### config.mk
export PLATFORM = asap7
export DESIGN_NAME = ir_nec_tx_flat
export DESIGN_NICKNAME = d
export VERILOG_FILES = /design/src/rtl/ir_nec_tx_if.sv /design/src/rtl/ir_nec_tx.sv /design/src/flat_wrapper.sv
export SDC_FILE = /design/constraint.sdc
export NUM_CORES = 1
export LEC_CHECK = 0
export BUFFER_PORTS_ARGS = -buffer_cell BUFx2_ASAP7_75t_R
export CAP_MARGIN = 40
export CORE_AREA = 1 1 13.2 8.6
export CORNER = WC
export CTS_CLUSTER_DIAMETER = 5
export CTS_CLUSTER_SIZE = 25
export DETAILED_ROUTE_END_ITERATION = 8
export DIE_AREA = 0 0 14.2 9.6
export PLACE_DENSITY = 0.84
export SLEW_MARGIN = 25
export SYNTH_ARGS = -nofsm -noshare
export SYNTH_HDL_FRONTEND = slang
export SYNTH_SLANG_ARGS = --single-unit
### constraint.sdc
# times in ps, capacitances in fF
create_clock -name CLOCK_50 -period 1130 [get_ports CLOCK_50]
set_input_delay 113 -clock CLOCK_50 [delete_from_list [all_inputs] [get_ports CLOCK_50]]
set_output_delay 113 -clock CLOCK_50 [all_outputs]
set_load 5 [all_outputs]
### src/rtl/ir_nec_tx_if.sv
// ir_nec_tx_if: frame request (ADDR/CMD/SEND) and IR drive status (IRDA_TXD/BUSY/DONE).
interface ir_nec_tx_if;
    logic [7:0] ADDR;
    logic [7:0] CMD;
    logic       SEND;
    logic       IRDA_TXD;
    logic       BUSY;
    logic       DONE;
    modport master (output ADDR, CMD, SEND, input IRDA_TXD, BUSY, DONE);
    modport slave  (input ADDR, CMD, SEND, output IRDA_TXD, BUSY, DONE);
endinterface

### src/rtl/ir_nec_tx.sv
// ir_nec_tx: NEC IR frame transmitter (leader, 32 bits LSB-first, stop mark).
// Define IR_NEC_TX_CARRIER_EN to gate marks with a CARRIER_HALF-cycle square carrier.
module ir_nec_tx #(
    parameter int UNIT_CYCLES      = 28125,
    parameter int LEAD_MARK_UNITS  = 16,
    parameter int LEAD_SPACE_UNITS = 8
`ifdef IR_NEC_TX_CARRIER_EN
   ,parameter int CARRIER_HALF     = 658
`endif
) (
    input logic        CLOCK_50,
    input logic        RESET,
    ir_nec_tx_if.slave bus
);
    localparam int TW = $clog2(UNIT_CYCLES);
    typedef enum logic [2:0] {IDLE, LEAD_MARK, LEAD_SPACE, BIT_MARK, BIT_SPACE, STOP_MARK} state_t;
    state_t        state_q, state_d;
    logic [TW-1:0] tmr_q, tmr_d;
    logic [4:0]    unit_q, unit_d, last_unit, idx_q, idx_d;
    logic [31:0]   word_q, word_d;
    logic          txd_q, txd_d, busy_q, busy_d, done_q, done_d, unit_end, mark_d;
    always_comb begin
        state_d   = state_q;
        tmr_d     = tmr_q;
        unit_d    = unit_q;
        idx_d     = idx_q;
        word_d    = word_q;
        done_d    = 1'b0;
        unit_end  = tmr_q == TW'(UNIT_CYCLES - 1);
        last_unit = state_q == LEAD_MARK  ? 5'(LEAD_MARK_UNITS - 1) :
                    state_q == LEAD_SPACE ? 5'(LEAD_SPACE_UNITS - 1) :
                    (state_q == BIT_SPACE && word_q[0]) ? 5'd2 : 5'd0;
        if (state_q == IDLE) begin
            if (bus.SEND) begin
                state_d = LEAD_MARK;
                word_d  = {~bus.CMD, bus.CMD, ~bus.ADDR, bus.ADDR};
                tmr_d   = '0;
                unit_d  = '0;
                idx_d   = '0;
            end
        end else begin
            tmr_d  = unit_end ? '0 : tmr_q + TW'(1);
            unit_d = unit_end ? unit_q + 5'd1 : unit_q;
            if (unit_end && unit_q == last_unit) begin
                unit_d = '0;
                case (state_q)
                    LEAD_MARK:  state_d = LEAD_SPACE;
                    LEAD_SPACE: state_d = BIT_MARK;
                    BIT_MARK:   state_d = BIT_SPACE;
                    // word is shifted so bit 0 is always the bit being sent
                    BIT_SPACE: begin
                        state_d = idx_q == 5'd31 ? STOP_MARK : BIT_MARK;
                        idx_d   = idx_q + 5'd1;
                        word_d  = word_q >> 1;
                    end
                    STOP_MARK: begin
                        state_d = IDLE;
                        done_d  = 1'b1;
                    end
                    default: state_d = IDLE;
                endcase
            end
        end
        mark_d = state_d inside {LEAD_MARK, BIT_MARK, STOP_MARK};
        busy_d = state_d != IDLE;
    end
`ifdef IR_NEC_TX_CARRIER_EN
    localparam int CW = CARRIER_HALF > 1 ? $clog2(CARRIER_HALF) : 1;
    logic [CW-1:0] car_q, car_d;
    logic          ph_q, ph_d, mark_start, car_end;
    always_comb begin
        mark_start = mark_d && !(state_q inside {LEAD_MARK, BIT_MARK, STOP_MARK});
        car_end    = car_q == CW'(CARRIER_HALF - 1);
        car_d      = (mark_start || car_end) ? '0 : car_q + CW'(1);
        ph_d       = mark_start ? 1'b1 : car_end ? ~ph_q : ph_q;
        txd_d      = mark_d && ph_d;
    end
    always_ff @(posedge CLOCK_50 or posedge RESET) begin
        if (RESET) begin
            car_q <= '0;
            ph_q  <= 1'b0;
        end else begin
            car_q <= car_d;
            ph_q  <= ph_d;
        end
    end
`else
    assign txd_d = mark_d;
`endif
    always_ff @(posedge CLOCK_50 or posedge RESET) begin
        if (RESET) begin
            state_q <= IDLE;
            tmr_q   <= '0;
            unit_q  <= '0;
            idx_q   <= '0;
            word_q  <= '0;
            txd_q   <= 1'b0;
            busy_q  <= 1'b0;
            done_q  <= 1'b0;
        end else begin
            state_q <= state_d;
            tmr_q   <= tmr_d;
            unit_q  <= unit_d;
            idx_q   <= idx_d;
            word_q  <= word_d;
            txd_q   <= txd_d;
            busy_q  <= busy_d;
            done_q  <= done_d;
        end
    end
    assign bus.IRDA_TXD = txd_q;
    assign bus.BUSY     = busy_q;
    assign bus.DONE     = done_q;
endmodule

### src/flat_wrapper.sv
// flat-port wrapper written by rule: the top's interface ports become plain ports
module ir_nec_tx_flat 
#(
    parameter int UNIT_CYCLES      = 28125,
    parameter int LEAD_MARK_UNITS  = 16,
    parameter int LEAD_SPACE_UNITS = 8

)
  (CLOCK_50, RESET, bus_ADDR, bus_CMD, bus_SEND, bus_IRDA_TXD, bus_BUSY, bus_DONE);
  ir_nec_tx_if bus_i ();
  input logic CLOCK_50;
  input logic RESET;
  input wire logic [$bits(bus_i.ADDR)-1:0] bus_ADDR;
  input wire logic [$bits(bus_i.CMD)-1:0] bus_CMD;
  input wire logic [$bits(bus_i.SEND)-1:0] bus_SEND;
  output wire logic [$bits(bus_i.IRDA_TXD)-1:0] bus_IRDA_TXD;
  output wire logic [$bits(bus_i.BUSY)-1:0] bus_BUSY;
  output wire logic [$bits(bus_i.DONE)-1:0] bus_DONE;
  assign bus_i.ADDR = bus_ADDR;
  assign bus_i.CMD = bus_CMD;
  assign bus_i.SEND = bus_SEND;
  assign bus_IRDA_TXD = bus_i.IRDA_TXD;
  assign bus_BUSY = bus_i.BUSY;
  assign bus_DONE = bus_i.DONE;
  ir_nec_tx #(.UNIT_CYCLES(UNIT_CYCLES), .LEAD_MARK_UNITS(LEAD_MARK_UNITS), .LEAD_SPACE_UNITS(LEAD_SPACE_UNITS)) u_core (.CLOCK_50(CLOCK_50), .RESET(RESET), .bus(bus_i));
endmodule
# After elaboration in Yosys (flattened, before gate mapping)

Cells that the tools add are included.

Bits of input ports: 19
Output and inout bits: 3
Register bits after elaboration: 63
Word-level logic and storage cells: 60

Equality and inequality tests: 12
Multiplexer cells: 25
Bitwise logic cells: 2
Reductions and logical operators: 10
Add/sub/neg operators: 3

Operators with widths:

| kind                                                                   | count |
|---|---|
| 32-bit 2-to-1 mux                                                      | 4 |
| 15-bit 2-to-1 mux                                                      | 3 |
| 5-bit 2-to-1 mux                                                       | 9 |
| 8-bit NOT                                                              | 2 |
| 15-bit by 1-bit adder with 15-bit output (second input constant)       | 1 |
| 15-bit equality test (second input constant)                           | 1 |
| 3-bit 2-to-1 mux                                                       | 4 |
| 3-bit one-hot mux with 4 select lines                                  | 1 |
| 5-bit by 1-bit adder with 5-bit output (second input constant)         | 2 |
| 3-bit by 2-bit equality test with 1-bit output (second input constant) | 3 |
| 3-bit equality test (second input constant)                            | 3 |
| 3-bit nonzero test                                                     | 3 |
| 3-bit by 1-bit equality test with 1-bit output (second input constant) | 2 |
| 5-bit equality test                                                    | 1 |
| 5-bit equality test (second input constant)                            | 1 |
| 2-bit nonzero test                                                     | 2 |
| 3-bit zero test                                                        | 1 |
| 1-bit 2-to-1 mux                                                       | 3 |
| 3-bit AND reduction                                                    | 1 |
| 1-bit logical AND                                                      | 2 |
| 2-bit 2-to-1 mux                                                       | 1 |
| 2-bit inequality test (second input constant)                          | 1 |
| 2-bit AND reduction                                                    | 1 |

# Depth between registers and ports, before layout

Gate-level depths: netlist (run 1).

Depth in word-level cells: 11
Gate-level depth with buffers: 9
Depth with buffers taken out: 6

# Worst setup path before layout (run 1)

No wires, ideal clock.

Kind: register to register
From: register u_core.tmr_q[3]
To: register u_core.tmr_q[14]
Buffers on the path: 0
Cell stages (with the launch flop): 7
Slack: 609.4 ps
Library setup time: 38.0 ps
Arrival: 482.6 ps
Cell sequence: DFFASRHQNx1 > OR5x1 > OR3x1 > OR5x1 > OR3x1 > OR2x2 > AOI21x1

Word-level cells in the longest chain between the ends: 3
Elaborated cells on any way between the ends: 4

RTL lines:

| what                                                                             | line                             | text |
|---|---|---|
| from (decl)                                                                      | ir_nec_tx.sv:18                  | `logic [TW-1:0] tmr_q, tmr_d;` |
| from (signal assigned)                                                           | ir_nec_tx.sv:102                 | `tmr_q <= tmr_d;` |
| 15-bit by 1-bit adder with 15-bit output or 15-bit equality test (tied branches) | ir_nec_tx.sv:42, ir_nec_tx.sv:29 |  |
| 15-bit 2-to-1 mux *                                                              | ir_nec_tx.sv:42                  | `tmr_d = unit_end ? '0 : tmr_q + TW'(1);` |
| 15-bit 2-to-1 mux *                                                              | ir_nec_tx.sv:33                  | `if (state_q == IDLE) begin` |

Every way passes the cells marked *; elsewhere a longest branch is shown, timed or not.
A chain may end at the register's enable or synchronous reset.

# Worst setup path in the final report (run 1)

From: register u_core.state_q[2]
To: register u_core.idx_q[4]

Word-level cells in the longest chain between the ends: 9
Elaborated cells on any way between the ends: 15

RTL lines:

| what                                 | line                             | text |
|---|---|---|
| from (decl)                          | ir_nec_tx.sv:17                  | `state_t state_q, state_d;` |
| from (signal assigned)               | ir_nec_tx.sv:101                 | `state_q <= state_d;` |
| 3-bit equality test                  | ir_nec_tx.sv:32, ir_nec_tx.sv:46 |  |
| 1-bit logical AND                    | ir_nec_tx.sv:32                  | `(state_q == BIT_SPACE && word_q[0]) ? 5'd2 : 5'd0;` |
| 2-bit 2-to-1 mux                     | ir_nec_tx.sv:32                  |  |
| 5-bit 2-to-1 mux                     | ir_nec_tx.sv:31                  | `state_q == LEAD_SPACE ? 5'(LEAD_SPACE_UNITS - 1) :` |
| 5-bit 2-to-1 mux                     | ir_nec_tx.sv:30                  | `last_unit = state_q == LEAD_MARK ? 5'(LEAD_MARK_UNITS - 1) :` |
| 5-bit equality test                  | ir_nec_tx.sv:44                  | `if (unit_end && unit_q == last_unit) begin` |
| 1-bit logical AND                    | ir_nec_tx.sv:44                  |  |
| 2-bit nonzero test (no source line)  | -                                |  |
| 3-bit AND reduction (no source line) | -                                |  |
| to (signal assigned)                 | ir_nec_tx.sv:104                 | `idx_q <= idx_d;` |
| to (decl)                            | ir_nec_tx.sv:19                  | `logic [4:0] unit_q, unit_d, last_unit, idx_q, idx_d;` |

Several ways; a longest one is shown, not always the timed one.

==> run summary, run 1 <==
SYNTHESIS
-----------------------------------------------------------------------------------------------------
Cell Area, Synth                                                                           56.2 sq um
Post-synthesis share of cell area spent on full adders, half adders and majority gates        0.00234
Most repeated cell in the gate-level netlist after synthesis                              DFFASRHQNx1
Area share of the leading cell type in the synthesized netlist                                  0.425
Compound-Gate Fraction of Synth Area                                                            0.334
Fraction of synthesis flops using an asynchronous set or reset pin                               1.00
Cell type contributing the most total cell area after synthesis                           DFFASRHQNx1
Number of synthesized register bits                                                                63
Share of the synthesized netlist area taken by xor and xnor gates                             0.00571
Sequential cell area fraction in the yosys report                                               0.425
Average cell area after synthesis                                                         0.141 sq um
Synth top cells by count                                                                 63 x DFFASRHQNx1, 41 x INVx1, 40 x AOI21x1, 34 x OA211x2, 30 x BUFx2
Number of standard cells after synthesis                                                          399
Post-synthesis share of cell area spent on and, or, nand and nor gates                          0.155
Primary FF master, synth                                                                  DFFASRHQNx1
Total number of yosys warnings                                                                      1
Largest family of logic cells by synthesized area                                        compound AO/OA/AOI/OAI gates
Synth top area cells                                                                     DFFASRHQNx1 43%, AOI21x1 8.3%, OA211x2 7.1%
Unique cell type count in the Yosys netlist                                                        32

ROUTING
-----------------------------------------------------------------------------------------------------
Vias per std cell                                                                                7.70
Post-detailed-route count of antenna-violating nets                                                 0
Number of vias after detailed routing                                                            4017
First DRT Iteration DRCs                                                                           93
Drt wl/cell                                                                                   1.94 um
Final wirelength                                                                              1010 um
Number of search-and-repair iterations in the first detailed-routing pass                           4
DRC violation count after routing                                                                   0

CLOCK TREE
-----------------------------------------------------------------------------------------------------
Clock tree from TritonCTS                                                                        done
Clock-pin slew on the worst setup and hold paths                                                30 ps
PostCTS Resize Cnt                                                                                  0
Root Buffer Master                                                                              BUFx4
H-tree Lvls                                                                                         3
Maximum buffer depth of the clock tree                                                              2
Later-pin clock latency in the skew report                                                      90 ps
Cts-stage hold buffer count                                                                         0
Post-CTS Repair Setup Buffers                                                                       0
Num Clock Sinks                                                                                    63
Number of buffers created by CTS                                                                    9

LAYOUT
-----------------------------------------------------------------------------------------------------
Footprint of the flip-flops and latches                                                    23.9 sq um
Antenna diode instance count                                                                        0
Number of nets at the end of the flow                                                             484
Synthesis-to-layout area growth                                                                 9.45%
Filler Cells Inserted                                                                             444
Share of final-layout standard cells stronger than drive strength 1                             0.269
Combined area of the multi-input logic cells                                               27.9 sq um
Post-layout utilization of the core                                                             0.694
Non-Filler Instances                                                                              522

PLACE
-----------------------------------------------------------------------------------------------------
Number of I/O port buffers                                                                         21
Detail Placement HPWL                                                                          712 um
Placed cell count                                                                                 508
Routability congestion estimate                                                                 0.540

FLOORPLANNING
-----------------------------------------------------------------------------------------------------
Height of the die                                                                             9.60 um
Die area                                                                                    136 sq um
Std-Cell Rows                                                                                      27
Top Ports                                                                                          22
Die width                                                                                     14.2 um
Floorplan Core Area                                                                        88.6 sq um
Initial Utilization                                                                             0.634

GLOBAL ROUTE
-----------------------------------------------------------------------------------------------------
Total congestion overflow after global routing                                                      0
Via count of the first global-routing pass                                                       3537
Gr usage total                                                                                 0.0969
Wire length of the first global-routing pass                                                  1670 um
Maximum number of pins on one net before global-route repair                                       42

SETUP PATH
-----------------------------------------------------------------------------------------------------
Required @ worst endpoint                                                                     1183 ps
Setup crit end kind                                                                          register
Worst path arrival time                                                                        831 ps
Crit Path Max Fanout                                                                               41
Critical path launch point type                                                              register
Delay of the slowest critical-path stage                                                       149 ps
Class of the most critical setup path                                                    register to register
Max stage delay cell, worst path                                                          DFFASRHQNx1
Cell-by-cell listing of the critical path                                                INVx1, AO31x2, AO221x1, AO211x2, OAI21x1, BUFx3, AOI22x1

TIMING
-----------------------------------------------------------------------------------------------------
Setup repair after global routing missed its margin                                             false
Final number of hold-violating endpoints                                                            0
Pin slew with the least headroom to its limit                                                  214 ps
Setup-failing EPs final                                                                             0
Fmax                                                                                         1.28 GHz
Ratio of final minimum period to clock period                                                   0.689
Post-route clock skew                                                                         7.06 ps
Slew Limit Headroom                                                                             0.332
Final number of max-transition violations                                                           0
Final Hold Slack                                                                              58.7 ps
Final period demand of the worst path                                                          779 ps
Setup total negative slack                                                                       0 ps

POWER AND IR DROP
-----------------------------------------------------------------------------------------------------
Static leakage                                                                                 601 nW
IR Drop Worst-Case VDD                                                                       0.643 mV
Cell Pwr Density                                                                         1960 nW/um^2

OUTCOME
-----------------------------------------------------------------------------------------------------
Status                                                                                   finished clean

JOB
-----------------------------------------------------------------------------------------------------
Max-cap violations                                                                                  0

HOLD PATH
-----------------------------------------------------------------------------------------------------
Path category of the worst min-delay check                                               input port to register

[final timing paths]
path                       slack [ps]         startpoint  cells past startpoint           endpoint
max in group asynchronous         881              RESET                      3   u_core.word_q[5]
hold reg to reg                    83  u_core.word_q[31]                      1  u_core.word_q[31]
hold / removal                     59        bus_ADDR[5]                      4  u_core.word_q[13]
setup / recovery                  351  u_core.state_q[2]                      7    u_core.idx_q[4]
setup reg to reg                  351  u_core.state_q[2]                      7    u_core.idx_q[4]
min in group asynchronous          60              RESET                      2    u_core.tmr_q[5]
[cell families after synthesis]
| family | Yosys count |
|---|---|
| AOI/OAI and AO/OA | 163 |
| and+or+nand+nor | 94 |
| buffers and inverters | 75 |
| DFF | 63 |
| xor gates and xnor gates | 2 |
| adders and majority gates | 1 |
| other | 1 |
[state kept, by name, summed over array words and instances, names as in the netlist]
register	flops
u_core.bus.DONE	1
u_core.tmr_q	15
u_core.bus.IRDA_TXD	1
u_core.unit_q	5
u_core.idx_q	5
u_core.word_q	32
u_core.bus.BUSY	1
u_core.state_q	3
[cell usage in the layout (no fill, tap or decap), types with 2 or more instances in the layout]
master       count
AND2x2          11
AO32x1           3
BUFx4            9
OR3x1           14
AO211x2          2
DFFASRHQNx1     63
AOI211x1         3
AO31x2           2
BUFx10           2
NOR2x1           9
OR2x2            9
AOI21x1         40
TIEHIx1         63
INVx1           40
OR4x1            9
OR5x1            7
BUFx2           29
OA21x2          22
OA211x2         34
AND3x1           5
AO21x1          28
OAI21x1         24
NAND2x1         25
AND4x1           4
[layer usage]
layer,vias to the layer above,routed length (um),global-route usage
M7,-,0,0
M6,0,0,0
M4,26,139,0.0341
M3,321,474,0.179
M5,0,21,0.0237
M2,2194,376,0.240
M1,1476,-,-
[where the power goes]
part           switching, mW  internal, mW
Combinational         0.0119        0.0141
Clock                 0.0169        0.0190
Sequential           0.00709        0.0509
Total                 0.0359        0.0839
[critical path: cells and delay by family (launching register included)]
kind            cells  cell delay (ps)
compound gates      5              378
buf+inv             2              192
flops               1              149
[metrics by stage]
step / cell area [sq um] / power, mW / setup WS (ps)
final: 61.5 / 0.120 / 351
after detailed placement: 60.0 / 0.0852 / 374
after floorplan: 58.9 / 0.0828 / 609
after CTS: 61.5 / 0.120 / 371
after global placement: 60.0 / 0.0845 / 385
after global routing: 61.5 / 0.124 / 329
[area by class of cell]
cell class                 instances  share of cell area
timing repair buffer              27              0.0322
clock buffer                      14              0.0251
sequential                        63               0.388
tie                               63              0.0448
inverter                          41              0.0296
tap                               54              0.0256
multi-input combinational        260               0.454
No activity file was read; power rests on OpenSTA's default activity.
==> run 2: changes to the inputs <==
--- a/config.mk
+++ b/config.mk
@@ -7,13 +7,13 @@
 export LEC_CHECK = 0
 export BUFFER_PORTS_ARGS = -buffer_cell BUFx2_ASAP7_75t_R
 export CAP_MARGIN = 40
-export CORE_AREA = 1 1 13.2 8.6
+export CORE_AREA = 1 1 14.1 9.1
 export CORNER = WC
 export CTS_CLUSTER_DIAMETER = 5
 export CTS_CLUSTER_SIZE = 25
 export DETAILED_ROUTE_END_ITERATION = 8
-export DIE_AREA = 0 0 14.2 9.6
-export PLACE_DENSITY = 0.84
+export DIE_AREA = 0 0 15.1 10.1
+export PLACE_DENSITY = 0.78
 export SLEW_MARGIN = 25
 export SYNTH_ARGS = -nofsm -noshare
 export SYNTH_HDL_FRONTEND = slang
==> constraint.sdc (replaced) <==
# times in ps, capacitances in fF
create_clock -name CLOCK_50 -period 699 [get_ports CLOCK_50]
set_input_delay 69.9 -clock CLOCK_50 [delete_from_list [all_inputs] [get_ports CLOCK_50]]
set_output_delay 69.9 -clock CLOCK_50 [all_outputs]
set_load 5 [all_outputs]
==> run 2 against run 1 <==
Count of clock-buffer cells in the layout is 1 higher. Critical path depth stayed put. First-iteration DRC count is 3.2% lower. Sequential power is 62% higher. Global-route usage is 0.70 points lower. Largest cell class unchanged. Critical endpoint is now u_core.word_q[13]. Setup slack worse by 250 ps. Cell count is 1.9% higher. Design area is 1.4% higher.
==> run summary, run 2 (same netlist as run 1, synthesis figures left out) <==
PLACE
----------------------------------------------------------------------------------------
Placed cell count                                                                    516   +1.6%
Placed inst area                                                              60.5 sq um   +0.85%
Routability congestion estimate                                                    0.545   +0.76%
Detail Placement HPWL                                                             741 um   +4.1%
Number of I/O port buffers                                                            21   unchanged

TIMING
----------------------------------------------------------------------------------------
Setup repair after global routing missed its margin                                false
Fmax                                                                            1.68 GHz   +31%
Pin slew with the least headroom to its limit                                     201 ps   -12.7 ps
Setup total negative slack                                                          0 ps   unchanged
Post-route clock skew                                                            5.76 ps   -1.29 ps
Setup-failing EPs final                                                                0   unchanged
Final period demand of the worst path                                             594 ps   -184 ps
Final number of max-transition violations                                              0   unchanged
Slew Limit Headroom                                                                0.371   +0.0397
Final number of hold-violating endpoints                                               0   unchanged
Ratio of final minimum period to clock period                                      0.850   +0.161

ROUTING
----------------------------------------------------------------------------------------
Number of search-and-repair iterations in the first detailed-routing pass              4   unchanged
DRC violation count after routing                                                      0   unchanged
Post-detailed-route count of antenna-violating nets                                    0   unchanged
Drt wl/cell                                                                      2.00 um   +3.5%
Final wirelength                                                                 1070 um   +5.4%
Number of vias after detailed routing                                               4095   +1.9%
First DRT Iteration DRCs                                                              90   -3.2%
Vias per std cell                                                                   7.70   about the same

FLOORPLANNING
----------------------------------------------------------------------------------------
Top Ports                                                                             22   unchanged
Die area                                                                       153 sq um   +12%
Initial Utilization                                                                0.549   -0.0852
Height of the die                                                                10.1 um   +5.2%
Die width                                                                        15.1 um   +6.3%
Std-Cell Rows                                                                         29   +7.4%
Floorplan Core Area                                                            102 sq um   +16%

CLOCK TREE
----------------------------------------------------------------------------------------
Number of buffers created by CTS                                                       9   unchanged
Cts-stage hold buffer count                                                            0   unchanged
Post-CTS Repair Setup Buffers                                                          0   unchanged
Clock-pin slew on the worst setup and hold paths                                   32 ps   +2 ps
PostCTS Resize Cnt                                                                     0   unchanged
Num Clock Sinks                                                                       63   unchanged
Root Buffer Master                                                                 BUFx4
Later-pin clock latency in the skew report                                         90 ps   about the same
Maximum buffer depth of the clock tree                                                 2   unchanged
Clock tree from TritonCTS                                                           done
H-tree Lvls                                                                            3   unchanged

SETUP PATH
----------------------------------------------------------------------------------------
Required @ worst endpoint                                                         757 ps   -426 ps
Crit Path Max Fanout                                                                  29   -29%
Crit-path leading delay family                                              compound AO/OA/AOI/OAI gates
Max stage delay cell, worst path                                             DFFASRHQNx1
Cell-by-cell listing of the critical path                                   OR4x1, OR5x1, AO211x2, AO211x2, BUFx3, OA211x2, AOI21x1
Crit path buf inv count                                                                1   -1
Critical path launch point type                                                 register
Setup crit end kind                                                             register
Worst path arrival time                                                           652 ps   -179 ps
Most prevalent standard cell on the critical path                                AO211x2
Delay of the slowest critical-path stage                                          123 ps   -26 ps
Class of the most critical setup path                                       register to register

GLOBAL ROUTE
----------------------------------------------------------------------------------------
Via count of the first global-routing pass                                          3643   +3.0%
Total congestion overflow after global routing                                         0   unchanged
Gr usage total                                                                    0.0900   -0.00696
M4 track demand over resource                                                     0.0293   -0.00489
GR Layer Usage M3                                                                  0.162   -0.0177
Maximum number of pins on one net before global-route repair                          42   unchanged
Global-route track usage on M2                                                     0.233   -0.00690
Wire length of the first global-routing pass                                     1770 um   +6.0%
Busiest layer in global routing                                                       M2

POWER AND IR DROP
----------------------------------------------------------------------------------------
IR Drop Worst-Case VDD                                                           1.09 mV   +69%
Cell Pwr Density                                                            3280 nW/um^2   +67%
Static leakage                                                                    621 nW   +3.4%
Power after layout                                                                205 uW   +70%

LAYOUT
----------------------------------------------------------------------------------------
Synthesis-to-layout area growth                                                    11.0%
Design area                                                                   62.4 sq um   +1.4%
Largest registers                                                           u_core.word_q x32, u_core.tmr_q x15
Antenna diode instance count                                                           0   unchanged
Post-layout utilization of the core                                                0.610   -0.0846
Number of nets at the end of the flow                                                488   +0.83%
Top register by number of flip-flops                                        u_core.word_q
Leading cell types in the layout, fill and taps excluded                    63 x DFFASRHQNx1, 63 x TIEHIx1, 40 x INVx1, 40 x AOI21x1, 34 x OA211x2
Non-Filler Instances                                                                 532   +1.9%
Share of final-layout standard cells stronger than drive strength 1                0.278   +0.00925
Max FFs per register                                                                  32   unchanged

OUTCOME
----------------------------------------------------------------------------------------
Status                                                                      finished clean

JOB
----------------------------------------------------------------------------------------
Max-cap violations                                                                     0   unchanged

HOLD PATH
----------------------------------------------------------------------------------------
Path category of the worst min-delay check                                  input port to register

run 2: cell count changes in the layout (fill, tap and decap cells not counted), sizes merged:
cell  previous run  this run
BUF             41        46
INV             41        42
run 2: layer usage:
| metal | share of wire | wire length, um | vias to the layer above |
|---|---|---|---|
| M6 | 0 | 0 | 0 |
| M3 | 0.47 | 497 | 285 |
| M1 | - | - | 1486 |
| M7 | 0 | 0 | - |
| M2 | 0.41 | 437 | 2303 |
| M5 | 0.017 | 18 | 0 |
| M4 | 0.11 | 112 | 21 |
run 2: tightest hold or removal path: cells and delay by family:
| kind | cells | cell delay [ps] |
|---|---|---|
| compound gates | 2 | 25 |
| buf+inv | 1 | 20 |
| simple gates | 1 | 15 |
run 2: final timing paths:
path / startpoint / end / slack (ps) / cells after the start
max in group asynchronous: RESET / u_core.tmr_q[7] / 512 / 3
worst max-delay path: u_core.tmr_q[8] / u_core.word_q[13] / 105 / 7
worst max register to register: u_core.tmr_q[8] / u_core.word_q[13] / 105 / 7
worst min-delay path: bus_ADDR[6] / u_core.word_q[14] / 13 / 4
worst min register to register: u_core.word_q[31] / u_core.word_q[31] / 85 / 1
min in group asynchronous: RESET / u_core.word_q[10] / 17 / 2
run 2: layout make-up:
type                            count  area [sq um]
Tie cell                           63          2.76
Tap cell                           58          1.69
Clock inverter                      1        0.0729
Multi-Input combinational cell    260          27.9
Fill cell                         551          39.9
Inverter                           41          1.82
Timing Repair Buffer               31          2.38
Sequential cell                    63          23.9
Clock buffer                       15          1.85
run 2: where the power goes:
part / internal, mW / switching (mW) / total [mW]
sequential: 0.0822 / 0.0118 / 0.0941
combinational: 0.0229 / 0.0192 / 0.0425
clock: 0.0384 / 0.0296 / 0.0681
total: 0.143 / 0.0606 / 0.205
run 2: stage by stage:
stage	hold WS, ps	setup WS [ps]
after global placement	82.6	120
after detailed placement	85.1	115
after global routing	11.4	90.0
final	13.2	105
after floorplan	78.8	178
after CTS	12.1	111
==> run 3: changes to the inputs <==
--- a/config.mk
+++ b/config.mk
@@ -14,6 +14,7 @@
 export DETAILED_ROUTE_END_ITERATION = 8
 export DIE_AREA = 0 0 15.1 10.1
 export PLACE_DENSITY = 0.78
+export RECOVER_POWER = 100
 export SLEW_MARGIN = 25
 export SYNTH_ARGS = -nofsm -noshare
 export SYNTH_HDL_FRONTEND = slang
==> run 3 against run 2 <==
The run now ends with slew limit unresolved. First-iteration DRC count rose by 20%. Sequential share of layout area about the same. Critical path depth stayed put. Critical path type unchanged. Largest cell class unchanged. Highest routed layer unchanged.
==> run summary, run 3 (same netlist as run 1, synthesis figures left out) <==
POWER AND IR DROP
----------------------------------------------------------------------------------------
Proportion of total power due to net switching                                     0.296   +0.000379
IR Drop Worst-Case VDD                                                           1.09 mV   about the same
Net Sw Power                                                                     60.7 uW   +0.26%
Combinational fraction of design power                                             0.207   about the same
Cell Pwr Density                                                            3290 nW/um^2   +0.23%
Int Power                                                                         144 uW   about the same
Sequential group share of total power                                              0.460   about the same
Static leakage                                                                    618 nW   -0.42%
Clock power frac                                                                   0.333   about the same

FLOORPLANNING
----------------------------------------------------------------------------------------
Std-Cell Rows                                                                         29   unchanged
Initial Utilization                                                                0.549   unchanged
Top Ports                                                                             22   unchanged
Height of the die                                                                10.1 um   unchanged
Die area                                                                       153 sq um   unchanged
Floorplan Core Area                                                            102 sq um   unchanged
Die width                                                                        15.1 um   unchanged

SETUP PATH
----------------------------------------------------------------------------------------
Crit-path leading delay family                                              compound AO/OA/AOI/OAI gates
Cell-by-cell listing of the critical path                                   NAND2x1, OR4x1, AO221x1, AO211x2, BUFx2, OA21x2, AO21x1
Worst path arrival time                                                           683 ps   +31 ps
Critical path launch point type                                                 register
Crit Path Max Fanout                                                                  29   unchanged
Required @ worst endpoint                                                         761 ps   +4 ps
Delay of the slowest critical-path stage                                          148 ps   +24 ps
Setup crit end kind                                                             register
Class of the most critical setup path                                       register to register
Crit path buf inv count                                                                1   unchanged
Max stage delay cell, worst path                                             DFFASRHQNx1

LAYOUT
----------------------------------------------------------------------------------------
Number of nets at the end of the flow                                                488   unchanged
Antenna diode instance count                                                           0   unchanged
Synthesis-to-layout area growth                                                    10.9%   about the same
Top register by number of flip-flops                                        u_core.word_q
Share of final-layout standard cells stronger than drive strength 1                0.276   -0.00211
Largest registers                                                           u_core.word_q x32, u_core.tmr_q x15
Non-Filler Instances                                                                 532   unchanged
Post-layout utilization of the core                                                0.609   about the same
Max FFs per register                                                                  32   unchanged
Leading cell types in the layout, fill and taps excluded                    63 x DFFASRHQNx1, 63 x TIEHIx1, 41 x INVx1

CLOCK TREE
----------------------------------------------------------------------------------------
Post-CTS Repair Setup Buffers                                                          0   unchanged
Later-pin clock latency in the skew report                                         90 ps   about the same
PostCTS Resize Cnt                                                                     0   unchanged
Clock-pin slew on the worst setup and hold paths                                   32 ps   about the same
Maximum buffer depth of the clock tree                                                 2   unchanged
Clock tree from TritonCTS                                                           done
H-tree Lvls                                                                            3   unchanged
Number of buffers created by CTS                                                       9   unchanged
Num Clock Sinks                                                                       63   unchanged
Cts-stage hold buffer count                                                            0   unchanged
Root Buffer Master                                                                 BUFx4

ROUTING
----------------------------------------------------------------------------------------
M4 Routed Length                                                                  114 um   +1.8%
Drt wl/cell                                                                      1.99 um   -0.56%
Wire length on M2                                                                 434 um   -0.69%
Number of vias after detailed routing                                               4066   -0.71%
Vias per std cell                                                                   7.64   -0.71%
Number of search-and-repair iterations in the first detailed-routing pass              4   unchanged
M3 wire len                                                                       493 um   -0.80%
First DRT Iteration DRCs                                                             108   +20%
Post-detailed-route count of antenna-violating nets                                    0   unchanged
DRC violation count after routing                                                      0   unchanged
Final wirelength                                                                 1060 um   -0.56%

OUTCOME
----------------------------------------------------------------------------------------
Violated checks                                                               slew limit
Status                                                                      finished, violations left

TIMING
----------------------------------------------------------------------------------------
Final number of max-transition violations                                             42   +42
Final number of hold-violating endpoints                                               0   unchanged
Slew Limit Headroom                                                               -0.715   -1.09
Fmax                                                                            1.61 GHz   -4.3%
Final Hold Slack                                                                 12.9 ps   -0.337 ps
Post-route clock skew                                                            5.64 ps   -0.122 ps
Final period demand of the worst path                                             621 ps   +26.9 ps
Setup-failing EPs final                                                                0   unchanged
Pin slew with the least headroom to its limit                                     549 ps   +348 ps
Worst-case setup margin in the final layout                                      77.7 ps   -26.9 ps
Ratio of final minimum period to clock period                                      0.889   +0.0385
Setup total negative slack                                                          0 ps   unchanged
Setup repair after global routing missed its margin                                false

GLOBAL ROUTE
----------------------------------------------------------------------------------------
Maximum number of pins on one net before global-route repair                          42   unchanged
Total congestion overflow after global routing                                         0   unchanged
Via count of the first global-routing pass                                          3643   unchanged
Wire length of the first global-routing pass                                     1770 um   unchanged
Gr usage total                                                                    0.0900   unchanged

PLACE
----------------------------------------------------------------------------------------
Detail Placement HPWL                                                             741 um   unchanged
Pre-CTS setup slack                                                               115 ps   unchanged
Number of I/O port buffers                                                            21   unchanged
Routability congestion estimate                                                    0.545   unchanged
Placed cell count                                                                    516   unchanged

JOB
----------------------------------------------------------------------------------------
Max-cap violations                                                                     0   unchanged

HOLD PATH
----------------------------------------------------------------------------------------
Path category of the worst min-delay check                                  input port to register

[run 3: path summary, 6_finish.rpt]
| kind | slack [ps] | depth (start not counted) | end | startpoint |
|---|---|---|---|---|
| max | 78 | 7 | u_core.idx_q[1] | u_core.state_q[1] |
| min in group asynchronous | 121 | 2 | u_core.word_q[11] | RESET |
| max in group asynchronous | 321 | 3 | u_core.tmr_q[7] | RESET |
| min | 13 | 4 | u_core.word_q[14] | bus_ADDR[6] |
| min reg2reg | 85 | 1 | u_core.word_q[31] | u_core.word_q[31] |
| max reg2reg | 78 | 7 | u_core.idx_q[1] | u_core.state_q[1] |
[run 3: metrics by stage]
stage	cell area [sq um]	power, mW
2_1_floorplan	58.9	0.133
6_report	62.3	0.205
3_3_place_gp	60.5	0.137
5_1_grt	62.3	0.211
4_1_cts	62.4	0.204
3_5_place_dp	60.5	0.138
[run 3: metal layers]
metal,vias to the layer above,global-route usage,share of wire
M7,-,0,0
M6,0,0,0
M5,0,0.0180,0.017
M4,19,0.0293,0.11
M3,278,0.162,0.47
M2,2283,0.233,0.41
M1,1486,-,-
[run 3: cell type report]
| type | instances | area (sq um) |
|---|---|---|
| Tap cell | 58 | 1.69 |
| Fill cell | 551 | 40.0 |
| Multi-Input combinational cell | 260 | 27.9 |
| Sequential cell | 63 | 23.9 |
| Clock inverter | 1 | 0.0729 |
| Timing Repair Buffer | 31 | 2.35 |
| Tie cell | 63 | 2.76 |
| Clock buffer | 15 | 1.85 |
| Inverter | 41 | 1.79 |
[run 3: worst register-to-register path, stage delays in order, from the launching register on]
cell and delay [ps]:
DFFASRHQNx1 148, NAND2x1 71, OR4x1 48, AO221x1 47, AO211x2 72, BUFx2 103
OA21x2 74, AO21x1 31
[run 3: power groups by stage]
| stage | sequential (mW) | combinational (mW) | clock, mW |
|---|---|---|---|
| after floorplan | 0.0919 | 0.0416 | 0 |
| after global placement | 0.0951 | 0.0414 | 0 |
| after detailed placement | 0.0953 | 0.0422 | 0 |
| after CTS | 0.0937 | 0.0423 | 0.0683 |
| after global routing | 0.0951 | 0.0448 | 0.0712 |
| final | 0.0943 | 0.0425 | 0.0682 |
